`src/rtl/sha256_pkg.sv`:
```
// Shared SHA-256 types, sizes and small-sigma helpers used by the schedule and
// compression stages of the hash datapath.
package sha256_pkg;

  typedef logic [31:0] word_t;

  localparam int SHA256_BLOCK_W = 512;
  localparam int SHA256_WORDS   = 64;
  localparam int SHA256_WIN     = 16;

  typedef enum logic {
    SCHED_IDLE,
    SCHED_RUN
  } sched_state_t;

  function automatic word_t rotr(input word_t x, input int unsigned n);
    return (x >> n) | (x << (32 - n));
  endfunction

  function automatic word_t sigma0_small(input word_t x);
    return rotr(x, 7) ^ rotr(x, 18) ^ (x >> 3);
  endfunction

  function automatic word_t sigma1_small(input word_t x);
    return rotr(x, 17) ^ rotr(x, 19) ^ (x >> 10);
  endfunction

endpackage

```
`src/rtl/sha256_msg_schedule.sv`:
```
// SHA-256 message schedule: expands one padded 512-bit block into W[0..NUM_WORDS-1]
// using a 16-word sliding window, one word per output handshake.
module sha256_msg_schedule
  import sha256_pkg::*;
#(
  parameter int NUM_WORDS = 64
) (
  input  logic                      clk,
  input  logic                      nrst,
  input  logic                      en,
  input  logic                      sync_rst,
  input  logic [SHA256_BLOCK_W-1:0] data_in,
  input  logic                      data_in_last,
  input  logic                      data_in_valid,
  output logic                      data_in_ready,
  output logic [31:0]               data_out,
  output logic [5:0]                data_out_index,
  output logic                      data_out_block_last,
  output logic                      data_out_last,
  output logic                      data_out_valid,
  input  logic                      data_out_ready
);

  localparam logic [5:0] LAST_IDX = 6'(NUM_WORDS - 1);

  sched_state_t state, state_next;
  word_t        win [SHA256_WIN];
  logic [5:0]   t;
  logic         msg_last_reg;

  logic  load, shift;
  word_t next_word;

  assign next_word = sigma1_small(win[14]) + win[9] + sigma0_small(win[1]) + win[0];

  // en is folded into the handshake terms, so a frozen block never advances.
  always_comb begin
    // NOTE: every output of this block gets a default first; a path that leaves
    // one unassigned would infer a latch.
    state_next     = state;
    data_in_ready  = 1'b0;
    data_out_valid = 1'b0;
    load           = 1'b0;
    shift          = 1'b0;
    case (state)
      SCHED_IDLE: begin
        data_in_ready = en;
        if (en && data_in_valid) begin
          load       = 1'b1;
          state_next = SCHED_RUN;
        end
      end
      SCHED_RUN: begin
        data_out_valid = en;
        if (en && data_out_ready) begin
          if (t == LAST_IDX) state_next = SCHED_IDLE;
          else               shift      = 1'b1;
        end
      end
      default: state_next = SCHED_IDLE;
    endcase
  end

  always_ff @(posedge clk or negedge nrst) begin
    // NOTE: state registers use non-blocking assignments so every flop samples
    // pre-edge values regardless of statement order.
    if (!nrst)         state <= SCHED_IDLE;
    else if (sync_rst) state <= SCHED_IDLE;
    else               state <= state_next;
  end

  always_ff @(posedge clk or negedge nrst) begin
    // NOTE: the window is deliberately reset so data_out reads 0 after reset and
    // no stale word from an aborted block can ever appear on the output.
    if (!nrst) begin
      for (int k = 0; k < SHA256_WIN; k++) win[k] <= '0;
      t            <= '0;
      msg_last_reg <= 1'b0;
    end else if (sync_rst) begin
      for (int k = 0; k < SHA256_WIN; k++) win[k] <= '0;
      t            <= '0;
      msg_last_reg <= 1'b0;
    end else if (load) begin
      for (int k = 0; k < SHA256_WIN; k++)
        win[k] <= data_in[SHA256_BLOCK_W-1-32*k -: 32];
      t            <= '0;
      msg_last_reg <= data_in_last;
    end else if (shift) begin
      for (int k = 0; k < SHA256_WIN - 1; k++) win[k] <= win[k+1];
      win[SHA256_WIN-1] <= next_word;
      t                 <= t + 6'd1;
    end
  end

  assign data_out            = win[0];
  assign data_out_index      = t;
  assign data_out_block_last = (t == LAST_IDX) && data_out_valid;
  assign data_out_last       = data_out_block_last && msg_last_reg;

endmodule
```
`config.mk`:
```
export PLATFORM = ihp-sg13g2
export DESIGN_NAME = sha256_msg_schedule
export DESIGN_NICKNAME = d
export VERILOG_FILES = /design/src/rtl/sha256_pkg.sv /design/src/rtl/sha256_msg_schedule.sv
export SDC_FILE = /design/constraint.sdc
export NUM_CORES = 1
export LEC_CHECK = 0
export ABC_AREA = 1
export BUFFER_PORTS_ARGS = -buffer_cell sg13g2_buf_2
export CAP_MARGIN = 0
export CORE_MARGIN = 25
export CORE_UTILIZATION = 45
export DETAILED_ROUTE_END_ITERATION = 7
export PLACE_DENSITY = 0.74
export SETUP_SLACK_MARGIN = 0.3
export SLEW_MARGIN = 20
export SYNTH_ARGS = -nofsm -noshare
export SYNTH_HDL_FRONTEND = slang
export SYNTH_SLANG_ARGS = --single-unit
export TNS_END_PERCENT = 100
```
`constraint.sdc`:
```
create_clock -name clk -period 3 [get_ports clk]
set_input_delay 0.45 -clock clk [delete_from_list [all_inputs] [get_ports clk]]
set_output_delay 0.45 -clock clk [all_outputs]
set_load 0.02 [all_outputs]
```
==> summary.md, run 1 <==
| Metric | Value |
|---|---|
| DRC errors left | 0 |
| Power Density | 389.2 nW/um^2 |
| Bufs on Longest Clock Path | 3 |
| Final worst path period need | 3.220 ns |
| Global route total overflow | 0 |
| CP most frequent cell | buf_1 |
| Largest register by flop count | win |
| Setup ws final | -0.2205 ns |
| Critical path depth | 30 |
| Flops & latches, synth | 520 |
| Layout Utilization | 54.84% |
| Status | finished with violations |
| Critical Path AT | 3.44 ns |
| First-pass GRT wire length | 224.7 mm |
| Clk_skew | 0.01864 ns |
| Endpoints failing hold | 0 |
| DP Area | 59,500 sq um |
| Failing checks | fanout limit, setup timing |
| Max incr delay on CP | 0.22 ns |
| Nets@finish | 5,119 |
| Yosys cell types | 26 |
| Delay-heaviest family, CP | buffers and inverters |
| End point of the worst hold path | state |
| Slew Limit Fails | 0 |
| Initial DRC Count | 2,555 |
| DR vias/cell | 6.304 |
| Post-synthesis sequential area ratio | 47.43% |
| Largest net degree at the start of global routing | 17 |
| CTS root buffer | buf_16 |
| Max FO, Critical Path | 6 |
| GR Layer Usage Metal2 | 29.12% |
| Die Span X | 395.5 microns |
| DR WL/cell | 35.31 microns |
| Reg-to-Reg End | win[4] |
| Htree depth | 4 |
| Setup CP Type | reg2reg |
| Worst-path clk slew | 0.03 ns |
| WHS | 0.2496 ns |
| Least-Margin Pin Slew | 0.3461 ns |
| Core Region | 118,500 sq um |
| Port bufs | 560 |
| Number of routed nets with antenna violations | 0 |
| First-pass iteration count of the detailed router | 7 |
| Row Count | 91 |
| Die Area | 156,400 sq um |
| Worst vdd ir | 10.63 mV |
| Final period util | 107.3% |
| Global routing usage on Metal3 | 22.64% |
| YS warnings | 1 |
| Pre-CTS setup slack | 0.04640 ns |
| Reg2Reg Depth | 30 |
| Vias | 29.08k |
| Die height | 395.5 microns |
| Area Overhead vs Synth | 21.04% |
| WP buf/inv | 20 |
| Synth Instances | 3,696 |
| Syn nets | 4,215 |
| RSZ-0062 raised after global routing | yes |
| Final instance area | 65,010 sq um |
| Relative slew slack | 86.20% |
| Max-fanout violation count | 1 |
| Num Clock Sinks | 520 |
| Critical path's slowest cell | dfrbpq_2 |
| Launch point of the worst hold path | sync_rst |
| Number of global-route vias before repair | 28.31k |
| Num CTS Buffers | 82 |
| Worst Hold Class | in2reg |
| Skew-Pair Late Insertion Delay | 0.35 ns |
| Antenna violations before repair | 0 |
| Busiest grt layer | Metal2 |
| Setup-failing EPs final | 9 |
| RD Place Congestion | 0.5991 |
| Dpl hpwl | 133.1 mm |
| Global Route Metal4 Usage | 0.5785% |
| Initial cell density of the core | 45.30% |
| Drt total wl | 162.9 mm |
| R2R Setup Slk | -0.22 ns |
| Post-synth top flop | dfrbpq_1 |
| Required time of the critical path | 3.22 ns |
| Layout cell share with drive strength beyond 1 | 16.93% |
| All-Layer GR Usage | 12.96% |
| N_taps | 0 |
| Largest register FFs | 480 |
| Sum Neg Setup Slack | -0.8372 ns |
| CP endpoint kind | flop |
| Pleak | 3770 nW |
| Max-Cap Viols | 0 |
| Reg2reg start | win[53] |
| IO Count | 561 |
| Syn_area_per_cell | 14.53 sq um |
| Fmax achieved | 0.3105 GHz |
| Hold_buf cts | 0 |
| Critical Path Start Type | flop |
| Hold Crit Depth | 2 |
| Synth Cell Area | 53,710 sq um |
| CTS tree | done |
| Antenna Cells | 0 |
## layout make-up
class / instances / area (sq um)
multi-input cells: 2716 / 24970
inverters: 134 / 734.8
fillers: 6599 / 53540
clock buffers: 97 / 4400
repair buffers: 1146 / 9424
flip-flops and latches: 520 / 25480
## what timing repair did
item,4_1_cts,5_1_grt
setup endpoints to repair,11,78
gates resized for setup,19,41
setup buffers,88,39
pin swaps,16,17
## worst max path at each step
stage	from	endpoint
2_1_floorplan	win[52]	win[28]
3_3_place_gp	win[53]	win[31]
3_5_place_dp	win[53]	win[31]
4_1_cts	win[53]	win[4]
5_1_grt	win[53]	win[4]
6_report	win[53]	win[4]
## routing by layer
| layer | vias up | wire (microns) |
|---|---|---|
| Metal5 | - | 556 |
| Metal3 | 1159 | 77810 |
| Metal4 | 24 | 9295 |
| Metal2 | 13640 | 75220 |
| Metal1 | 14260 | - |
## cells in the final DEF (no fill, tap or decap), drive strengths merged
cell / netlist / final
nand4: 5 / 5
nand3b: 1 / 1
o21ai: 1063 / 1063
dfrbpq: 520 / 520
buf: 326 / 1243
xnor2: 137 / 137
nand2b: 508 / 508
nand2: 680 / 680
nor3: 6 / 6
a221oi: 1 / 1
a21o: 2 / 2
nor2: 66 / 66
xor2: 109 / 109
nand3: 35 / 35
inv: 134 / 134
and2: 11 / 11
a21oi: 70 / 70
nor2b: 22 / 22
## worst reg2reg max path, delay by kind of cell (launching register included)
kind	cells	stage delay, ns
flip-flops	1	0.22
AO/OA/AOI/OAI	1	0.05
XOR/XNOR	7	1.15
AND/OR/NAND/NOR	2	0.17
buffers and inverters	20	1.51
## report_power, final
part,total [W],switching [W],internal (W)
clock,0.00698,0.00229,0.00469
sequential,0.0110,0.000467,0.0106
combinational,0.00730,0.00434,0.00295
## cell families after synthesis
| group | after synthesis | share of synthesized area [%] |
|---|---|---|
| flip-flops | 520 | 47.43 |
| AO/OA/AOI/OAI | 1136 | 19.21 |
| buffers and inverters | 460 | 6.338 |
| XOR/XNOR | 246 | 6.648 |
| AND/OR/NAND/NOR | 1334 | 20.37 |
## cells in the mapped netlist (6+ instances only)
library cell | instances | share of area (%)
o21ai_1 | 1063 | 18
nand2_1 | 636 | 8.6
dfrbpq_1 | 520 | 47
nand2b_1 | 505 | 8.5
buf_1 | 305 | 4.1
xnor2_1 | 137 | 3.7
inv_1 | 132 | 1.3
xor2_1 | 109 | 2.9
a21oi_1 | 70 | 1.2
nor2_1 | 65 | 0.88
nand2_2 | 44 | 0.89
nand3_1 | 35 | 0.59
nor2b_1 | 22 | 0.37
and2_1 | 11 | 0.19
buf_8 | 9 | 0.40
nor3_1 | 6 | 0.10
## metrics by stage
stage / cells / total power, W
finish: 4613 / 0.02530
global route: 4613 / 0.02620
CTS: 4574 / 0.02453
detailed placement: 4389 / 0.01706
global placement: 4389 / 0.01696
floorplan: 3696 / 0.01521
Note: power is estimated with default switching activity, not from simulation.
==> inputs of run 2 (changes only) <==
--- a/config.mk
+++ b/config.mk
@@ -8,11 +8,10 @@
 export ABC_AREA = 1
 export BUFFER_PORTS_ARGS = -buffer_cell sg13g2_buf_2
 export CAP_MARGIN = 0
-export CORE_MARGIN = 25
+export CORE_MARGIN = 20
 export CORE_UTILIZATION = 45
 export DETAILED_ROUTE_END_ITERATION = 7
 export PLACE_DENSITY = 0.74
-export SETUP_SLACK_MARGIN = 0.3
 export SLEW_MARGIN = 20
 export SYNTH_ARGS = -nofsm -noshare
 export SYNTH_HDL_FRONTEND = slang
==> run 2 against run 1 <==
The flow still finishes with violations (fanout limit, setup timing). Final cell count shrank 2.0%. Sequential power barely moved. First-iteration DRC count shrank 23%. Clock power is 0.6% lower. Critical path depth increased by 7. Power is 3.8% lower. Setup slack improved by 0.19 ns. Combinational power decreased by 13%. Sequential cell count unchanged. Largest power group unchanged.
==> summary.md, run 2 (same netlist as run 1, synthesis figures left out) <==
| Metric | Value |
|---|---|
| Final period util | 101.1% (was 107.3%) |
| Sw Ratio | 27.10% (was 28.08%) |
| RSZ-0062 raised after global routing | yes (unchanged) |
| Number of routed nets with antenna violations | 0 (unchanged) |
| Nets@finish | 5,026 (was 5,119) |
| DR WL Metal3 | 75.60 mm (was 77.81 mm) |
| Drt total wl | 155.4 mm (was 162.9 mm) |
| Most frequent cells in the layout | 1,063 x o21ai_1, 617 x nand2_1, 577 x buf_2 (was 1,063 x o21ai_1, 610 x nand2_1, 592 x buf_2) |
| Htree depth | 4 (unchanged) |
| Clk pwr share | 28.5% (was 27.6%) |
| Core Region | 117,400 sq um (was 118,500 sq um) |
| Largest register FFs | 480 (unchanged) |
| Row Count | 90 (was 91) |
| DR WL/cell | 34.38 microns (was 35.31 microns) |
| N_taps | 0 (unchanged) |
| CP endpoint kind | flop (unchanged) |
| Most common cell after layout, fill and taps aside | o21ai_1 (unchanged) |
| All-Layer GR Usage | 13.08% (was 12.96%) |
| CTS tree | done (unchanged) |
| Largest net degree at the start of global routing | 17 (unchanged) |
| End point of the worst hold path | state (unchanged) |
| Power Density | 378.8 nW/um^2 (was 389.2 nW/um^2) |
| Slew Limit Fails | 0 (unchanged) |
| Critical Path AT | 3.24 ns (was 3.44 ns) |
| Initial DRC Count | 1,972 (was 2,555) |
| Layout Utilization | 54.73% (was 54.84%) |
| Port bufs | 560 (unchanged) |
| Vias | 28.05k (was 29.08k) |
| Max-Cap Viols | 0 (unchanged) |
| Worst vdd ir | 13.43 mV (was 10.63 mV) |
| Max incr delay on CP | 0.22 ns (about the same) |
| Launch point of the worst hold path | sync_rst (unchanged) |
| Area Overhead vs Synth | 19.65% (was 21.04%) |
| Max FO, Critical Path | 4 (was 6) |
| Layout cell share with drive strength beyond 1 | 16.73% (was 16.93%) |
| Die Area | 148,600 sq um (was 156,400 sq um) |
| Endpoints failing hold | 0 (unchanged) |
| Reg2reg start | win[194] (was win[53]) |
| WP buf/inv | 13 (was 20) |
| RD Place Congestion | 0.6029 (was 0.5991) |
| Number of global-route vias before repair | 27.91k (was 28.31k) |
| Worst Hold Class | in2reg (unchanged) |
| Num Clock Sinks | 520 (unchanged) |
| Clk_skew | 0.02706 ns (was 0.01864 ns) |
| WHS | 0.2573 ns (was 0.2496 ns) |
| First-pass iteration count of the detailed router | 5 (was 7) |
| Sequential Power Share | 45.3% (was 43.5%) |
| Largest register by flop count | win (unchanged) |
| Reg-to-Reg End | win[10] (was win[4]) |
| DRC errors left | 0 (unchanged) |
| Critical Path Start Type | flop (unchanged) |
| Skew-Pair Late Insertion Delay | 0.35 ns (about the same) |
| Metal2 wire length | 71.67 mm (was 75.22 mm) |
| Hold_buf cts | 0 (unchanged) |
| Pint | 0.01774 W (was 0.01819 W) |
| Hold Crit Depth | 2 (unchanged) |
| Die height | 385.5 microns (was 395.5 microns) |
| Die Span X | 385.5 microns (was 395.5 microns) |
| Setup-failing EPs final | 1 (was 9) |
| Relative slew slack | 84.94% (was 86.20%) |
| Initial cell density of the core | 45.74% (was 45.30%) |
| IO Count | 561 (unchanged) |
| CTS root buffer | buf_16 (unchanged) |
| Setup ws final | -0.03196 ns (was -0.2205 ns) |
| Max-fanout violation count | 1 (unchanged) |
| Antenna violations before repair | 0 (unchanged) |
| Pre-CTS setup slack | 0.01942 ns (was 0.04640 ns) |
| Setup CP Type | reg2reg (unchanged) |
| Net Sw Power | 0.006596 W (was 0.007104 W) |
| DP Area | 59,480 sq um (was 59,500 sq um) |
| Metal4 WL | 7.761 mm (was 9.295 mm) |
| DR vias/cell | 6.205 (was 6.304) |
| Critical path's slowest cell | dfrbpq_1 (was dfrbpq_2) |
| Gate power share | 26.2% (was 28.9%) |
| Reg2Reg Depth | 37 (was 30) |
| Sum Neg Setup Slack | -0.03196 ns (was -0.8372 ns) |
| Required time of the critical path | 3.21 ns (was 3.22 ns) |
| Bufs on Longest Clock Path | 3 (unchanged) |
| Failing checks | fanout limit, setup timing (unchanged) |
| CP most frequent cell | buf_1 (unchanged) |
| First-pass GRT wire length | 216.9 mm (was 224.7 mm) |
| R2R Setup Slk | -0.03 ns (was -0.22 ns) |
| Global route total overflow | 0 (unchanged) |
| Final worst path period need | 3.032 ns (was 3.220 ns) |
| Final instance area | 64,260 sq um (was 65,010 sq um) |
| Pleak | 3745 nW (was 3770 nW) |
| Delay-heaviest family, CP | simple AND/OR/NAND/NOR gates (was buffers and inverters) |
| Antenna Cells | 0 (unchanged) |
| Dpl hpwl | 128.6 mm (was 133.1 mm) |
| Status | finished with violations (unchanged) |
| Worst-path clk slew | 0.03 ns (about the same) |
| Fmax achieved | 0.3298 GHz (was 0.3105 GHz) |
| Least-Margin Pin Slew | 0.3776 ns (was 0.3461 ns) |
| Num CTS Buffers | 82 (unchanged) |
==> run 2: routing by layer <==
layer,global-route usage (%),vias up,part of all wire (%)
Metal3,23.33,891,49
Metal2,29.13,13030,46
Metal4,0.2744,23,5.0
Metal1,-,14110,-
Metal5,0.07996,-,0.24
==> run 2: how the worst max path moves through the flow <==
stage	slack (ns)	depth (start not counted)	end	start
after detailed placement	0.02	39	win[31]	win[53]
after global routing	-0.29	37	win[10]	win[194]
after floorplan	0.37	34	win[28]	win[52]
after global placement	0.13	39	win[31]	win[53]
after CTS	0.04	39	win[31]	win[53]
final	-0.03	37	win[10]	win[194]
==> run 2: power by group through the flow <==
stage / clock network, W / registers (W) / logic [W]
2_1_floorplan: 0 / 0.0108 / 0.00441
3_3_place_gp: 0 / 0.0111 / 0.00582
3_5_place_dp: 0 / 0.0111 / 0.00590
4_1_cts: 0.00694 / 0.0110 / 0.00594
5_1_grt: 0.00721 / 0.0111 / 0.00698
6_report: 0.00694 / 0.0110 / 0.00637
==> run 2: timing repair <==
item	CTS	global route
endpoints found under the setup margin	0	11
resized for setup	0	28
setup buffers	0	41
==> run 2: area by class of cell <==
class,instances,area [sq um]
timing repair buffer,1053,8736
fill,6529,53150
inverter,134,734.8
sequential,520,25490
clock buffer,97,4400
multi-input combinational,2716,24900
==> run 2: per-stage QoR <==
step / power, W / instances
6_report: 0.02434 / 4520
5_1_grt: 0.02529 / 4520
4_1_cts: 0.02390 / 4480
3_5_place_dp: 0.01699 / 4383
3_3_place_gp: 0.01689 / 4383
2_1_floorplan: 0.01521 / 3696
==> run 2: worst register-to-register path: cells and delay by family, from the launching register on <==
kind,cells,stage delay [ns]
flops,1,0.22
simple gates,20,1.39
xor+xnor,1,0.18
compound gates,3,0.24
buf+inv,13,0.88
==> inputs of run 3 (changes only) <==
--- a/config.mk
+++ b/config.mk
@@ -10,6 +10,7 @@
 export CAP_MARGIN = 0
 export CORE_MARGIN = 20
 export CORE_UTILIZATION = 45
+export CTS_CLUSTER_SIZE = 6
 export DETAILED_ROUTE_END_ITERATION = 7
 export PLACE_DENSITY = 0.74
 export SLEW_MARGIN = 20
==> constraint.sdc (replaced) <==
create_clock -name clk -period 3.95 [get_ports clk]
set_input_delay 0.5925 -clock clk [delete_from_list [all_inputs] [get_ports clk]]
set_output_delay 0.5925 -clock clk [all_outputs]
set_load 0.02 [all_outputs]
==> run 3 against run 2 <==
The run ends with fanout limit unresolved. Via count shrank 0.87%. Sequential cell count is the same. Critical path type unchanged. Hold slack gained 0.026 ns. Sequential share of layout area shrank 0.096 points. Global-route usage shrank 0.18 points. Largest cell class unchanged. Final cell count shrank 1.0%.
==> summary.md, run 3 (same netlist as run 1, synthesis figures left out) <==
| Metric | Value |
|---|---|
| Status | finished with violations (unchanged) |
| Failing checks | fanout limit (was fanout limit, setup timing) |
| CP most frequent cell | nand2_2 (was buf_1) |
| Setup CP Type | reg2reg (unchanged) |
| Antenna violations before repair | 0 (unchanged) |
| Max-fanout violation count | 1 (unchanged) |
| DR vias/cell | 6.216 (was 6.205) |
| Global Route Metal4 Usage | 0.3650% (was 0.2744%) |
| Fmax achieved | 0.3258 GHz (was 0.3298 GHz) |
| Number of global-route vias before repair | 27.66k (was 27.91k) |
| Most common cell after layout, fill and taps aside | o21ai_1 (unchanged) |
| DP Area | 59,250 sq um (was 59,480 sq um) |
| DR WL/cell | 34.13 microns (was 34.38 microns) |
| Sum Neg Setup Slack | 0 ns (was -0.03196 ns) |
| Metal2 wire length | 72.17 mm (was 71.67 mm) |
| Initial cell density of the core | 45.74% (unchanged) |
| Worst-path clk slew | 0.02 ns (was 0.03 ns) |
| Required time of the critical path | 4.16 ns (was 3.21 ns) |
| Least-Margin Pin Slew | 0.3228 ns (was 0.3776 ns) |
| Critical Path Start Type | flop (unchanged) |
| Critical path's slowest cell | dfrbpq_1 (unchanged) |
| CTS root buffer | buf_16 (unchanged) |
| Busiest grt layer | Metal2 (unchanged) |
| CTS tree | done (unchanged) |
| WHS | 0.2832 ns (was 0.2573 ns) |
| Setup-failing EPs final | 0 (was 1) |
| Hold_buf cts | 0 (unchanged) |
| Critical path depth | 38 (was 37) |
| Global routing usage on Metal3 | 22.64% (was 23.33%) |
| Nets@finish | 4,984 (was 5,026) |
| Relative slew slack | 87.13% (was 84.94%) |
| Number of routed nets with antenna violations | 0 (unchanged) |
| Most frequent cells in the layout | 1,063 x o21ai_1, 636 x nand2_1, 568 x buf_2 (was 1,063 x o21ai_1, 617 x nand2_1, 577 x buf_2) |
| Slew Limit Fails | 0 (unchanged) |
| Delay-heaviest family, CP | simple AND/OR/NAND/NOR gates (unchanged) |
| RSZ-0062 raised after global routing | no (was yes) |
| Final period util | 77.71% (was 101.1%) |
| Area Overhead vs Synth | 19.88% (was 19.65%) |
| Final instance area | 64,390 sq um (was 64,260 sq um) |
| IO Count | 561 (unchanged) |
| First-pass GRT wire length | 215.3 mm (was 216.9 mm) |
| Drt total wl | 152.7 mm (was 155.4 mm) |
| DRC errors left | 0 (unchanged) |
| Htree depth | 4 (unchanged) |
| All-Layer GR Usage | 12.90% (was 13.08%) |
| Dpl cells | 4,359 (was 4,383) |
| CP endpoint kind | flop (unchanged) |
| Max FO, Critical Path | 6 (was 4) |
| Reg2Reg Depth | 38 (was 37) |
| Final std cells w/o fill | 4,473 (was 4,520) |
| Skew-Pair Late Insertion Delay | 0.35 ns (about the same) |
| Largest register FFs | 480 (unchanged) |
| Largest register by flop count | win (unchanged) |
| Max incr delay on CP | 0.30 ns (was 0.22 ns) |
| Core Region | 117,400 sq um (unchanged) |
| Critical Path AT | 3.28 ns (was 3.24 ns) |
| Power Density | 293.9 nW/um^2 (was 378.8 nW/um^2) |
| Worst Hold Class | reg2reg (was in2reg) |
| Dpl hpwl | 126.4 mm (was 128.6 mm) |
| Die Area | 148,600 sq um (unchanged) |
| Num CTS Buffers | 104 (was 82) |
| Largest net degree at the start of global routing | 17 (unchanged) |
| Vias | 27.80k (was 28.05k) |
| DR WL Metal3 | 73.82 mm (was 75.60 mm) |
| Layout cell share with drive strength beyond 1 | 16.39% (was 16.73%) |
| Clk_skew | 0.02255 ns (was 0.02706 ns) |
| N_taps | 0 (unchanged) |
| First-pass iteration count of the detailed router | 5 (unchanged) |
| Endpoints failing hold | 0 (unchanged) |
| RD Place Congestion | 0.6032 (was 0.6029) |
| Row Count | 90 (unchanged) |
| Worst vdd ir | 13.21 mV (was 13.43 mV) |
| Final worst path period need | 3.070 ns (was 3.032 ns) |
| Die height | 385.5 microns (unchanged) |
| WP buf/inv | 0 (was 13) |
| Global route total overflow | 0 (unchanged) |
| Post_cts resized | 0 (unchanged) |
| Max-Cap Viols | 0 (unchanged) |
| Pleak | 3744 nW (was 3745 nW) |
| Hold Crit Depth | 2 (unchanged) |
| Initial DRC Count | 1,944 (was 1,972) |
| GR Layer Usage Metal2 | 29.00% (was 29.13%) |
| Port bufs | 560 (unchanged) |
| Metal4 WL | 6.075 mm (was 7.761 mm) |
| Antenna Cells | 0 (unchanged) |
| Num Clock Sinks | 520 (unchanged) |
| Die Span X | 385.5 microns (unchanged) |
| Bufs on Longest Clock Path | 3 (unchanged) |
| Post-CTS setup buffers | 0 (unchanged) |
## run 3: stage by stage
stage	setup slack [ns]	total power, W	utilization [%]
2_1_floorplan	1.319	0.01155	-
3_3_place_gp	0.8573	0.01282	50.47
3_5_place_dp	0.7605	0.01290	50.47
4_1_cts	0.9284	0.01885	54.84
5_1_grt	0.5165	0.01962	54.84
6_report	0.8805	0.01892	54.84
## run 3: area by class of cell
cell class | instances | area [sq um]
timing repair buffer | 989 | 8216
inverter | 134 | 733.0
clock buffer | 113 | 5126
clock inverter | 1 | 7.258
multi-input combinational | 2716 | 24830
sequential | 520 | 25470
fill | 6542 | 53020
## run 3: final timing paths
path	startpoint	to	slack [ns]
max reg2reg	win[52]	win[29]	0.88
min in group asynchronous	nrst	win[187]	0.78
max in group asynchronous	nrst	win[424]	2.20
min reg2reg	win[287]	win[287]	0.28
min	win[287]	win[287]	0.28
max	win[52]	win[29]	0.88
## run 3: power by group
part	total [W]	switching, W	internal [W]
sequential	0.00842	0.000406	0.00802
combinational	0.00455	0.00279	0.00176
clock	0.00595	0.00180	0.00414
## run 3: layer usage
layer / vias up / part of all wire (%)
Metal1: 14000 / -
Metal2: 12960 / 47
Metal3: 829 / 48
Metal4: 19 / 4.0
Metal5: - / 0.39
## run 3: worst register-to-register path, delay by kind of cell (launching register included)
| family | cells | stage delay [ns] |
|---|---|---|
| AND/OR/NAND/NOR | 32 | 1.78 |
| flip-flops | 1 | 0.30 |
| XOR/XNOR | 6 | 0.85 |
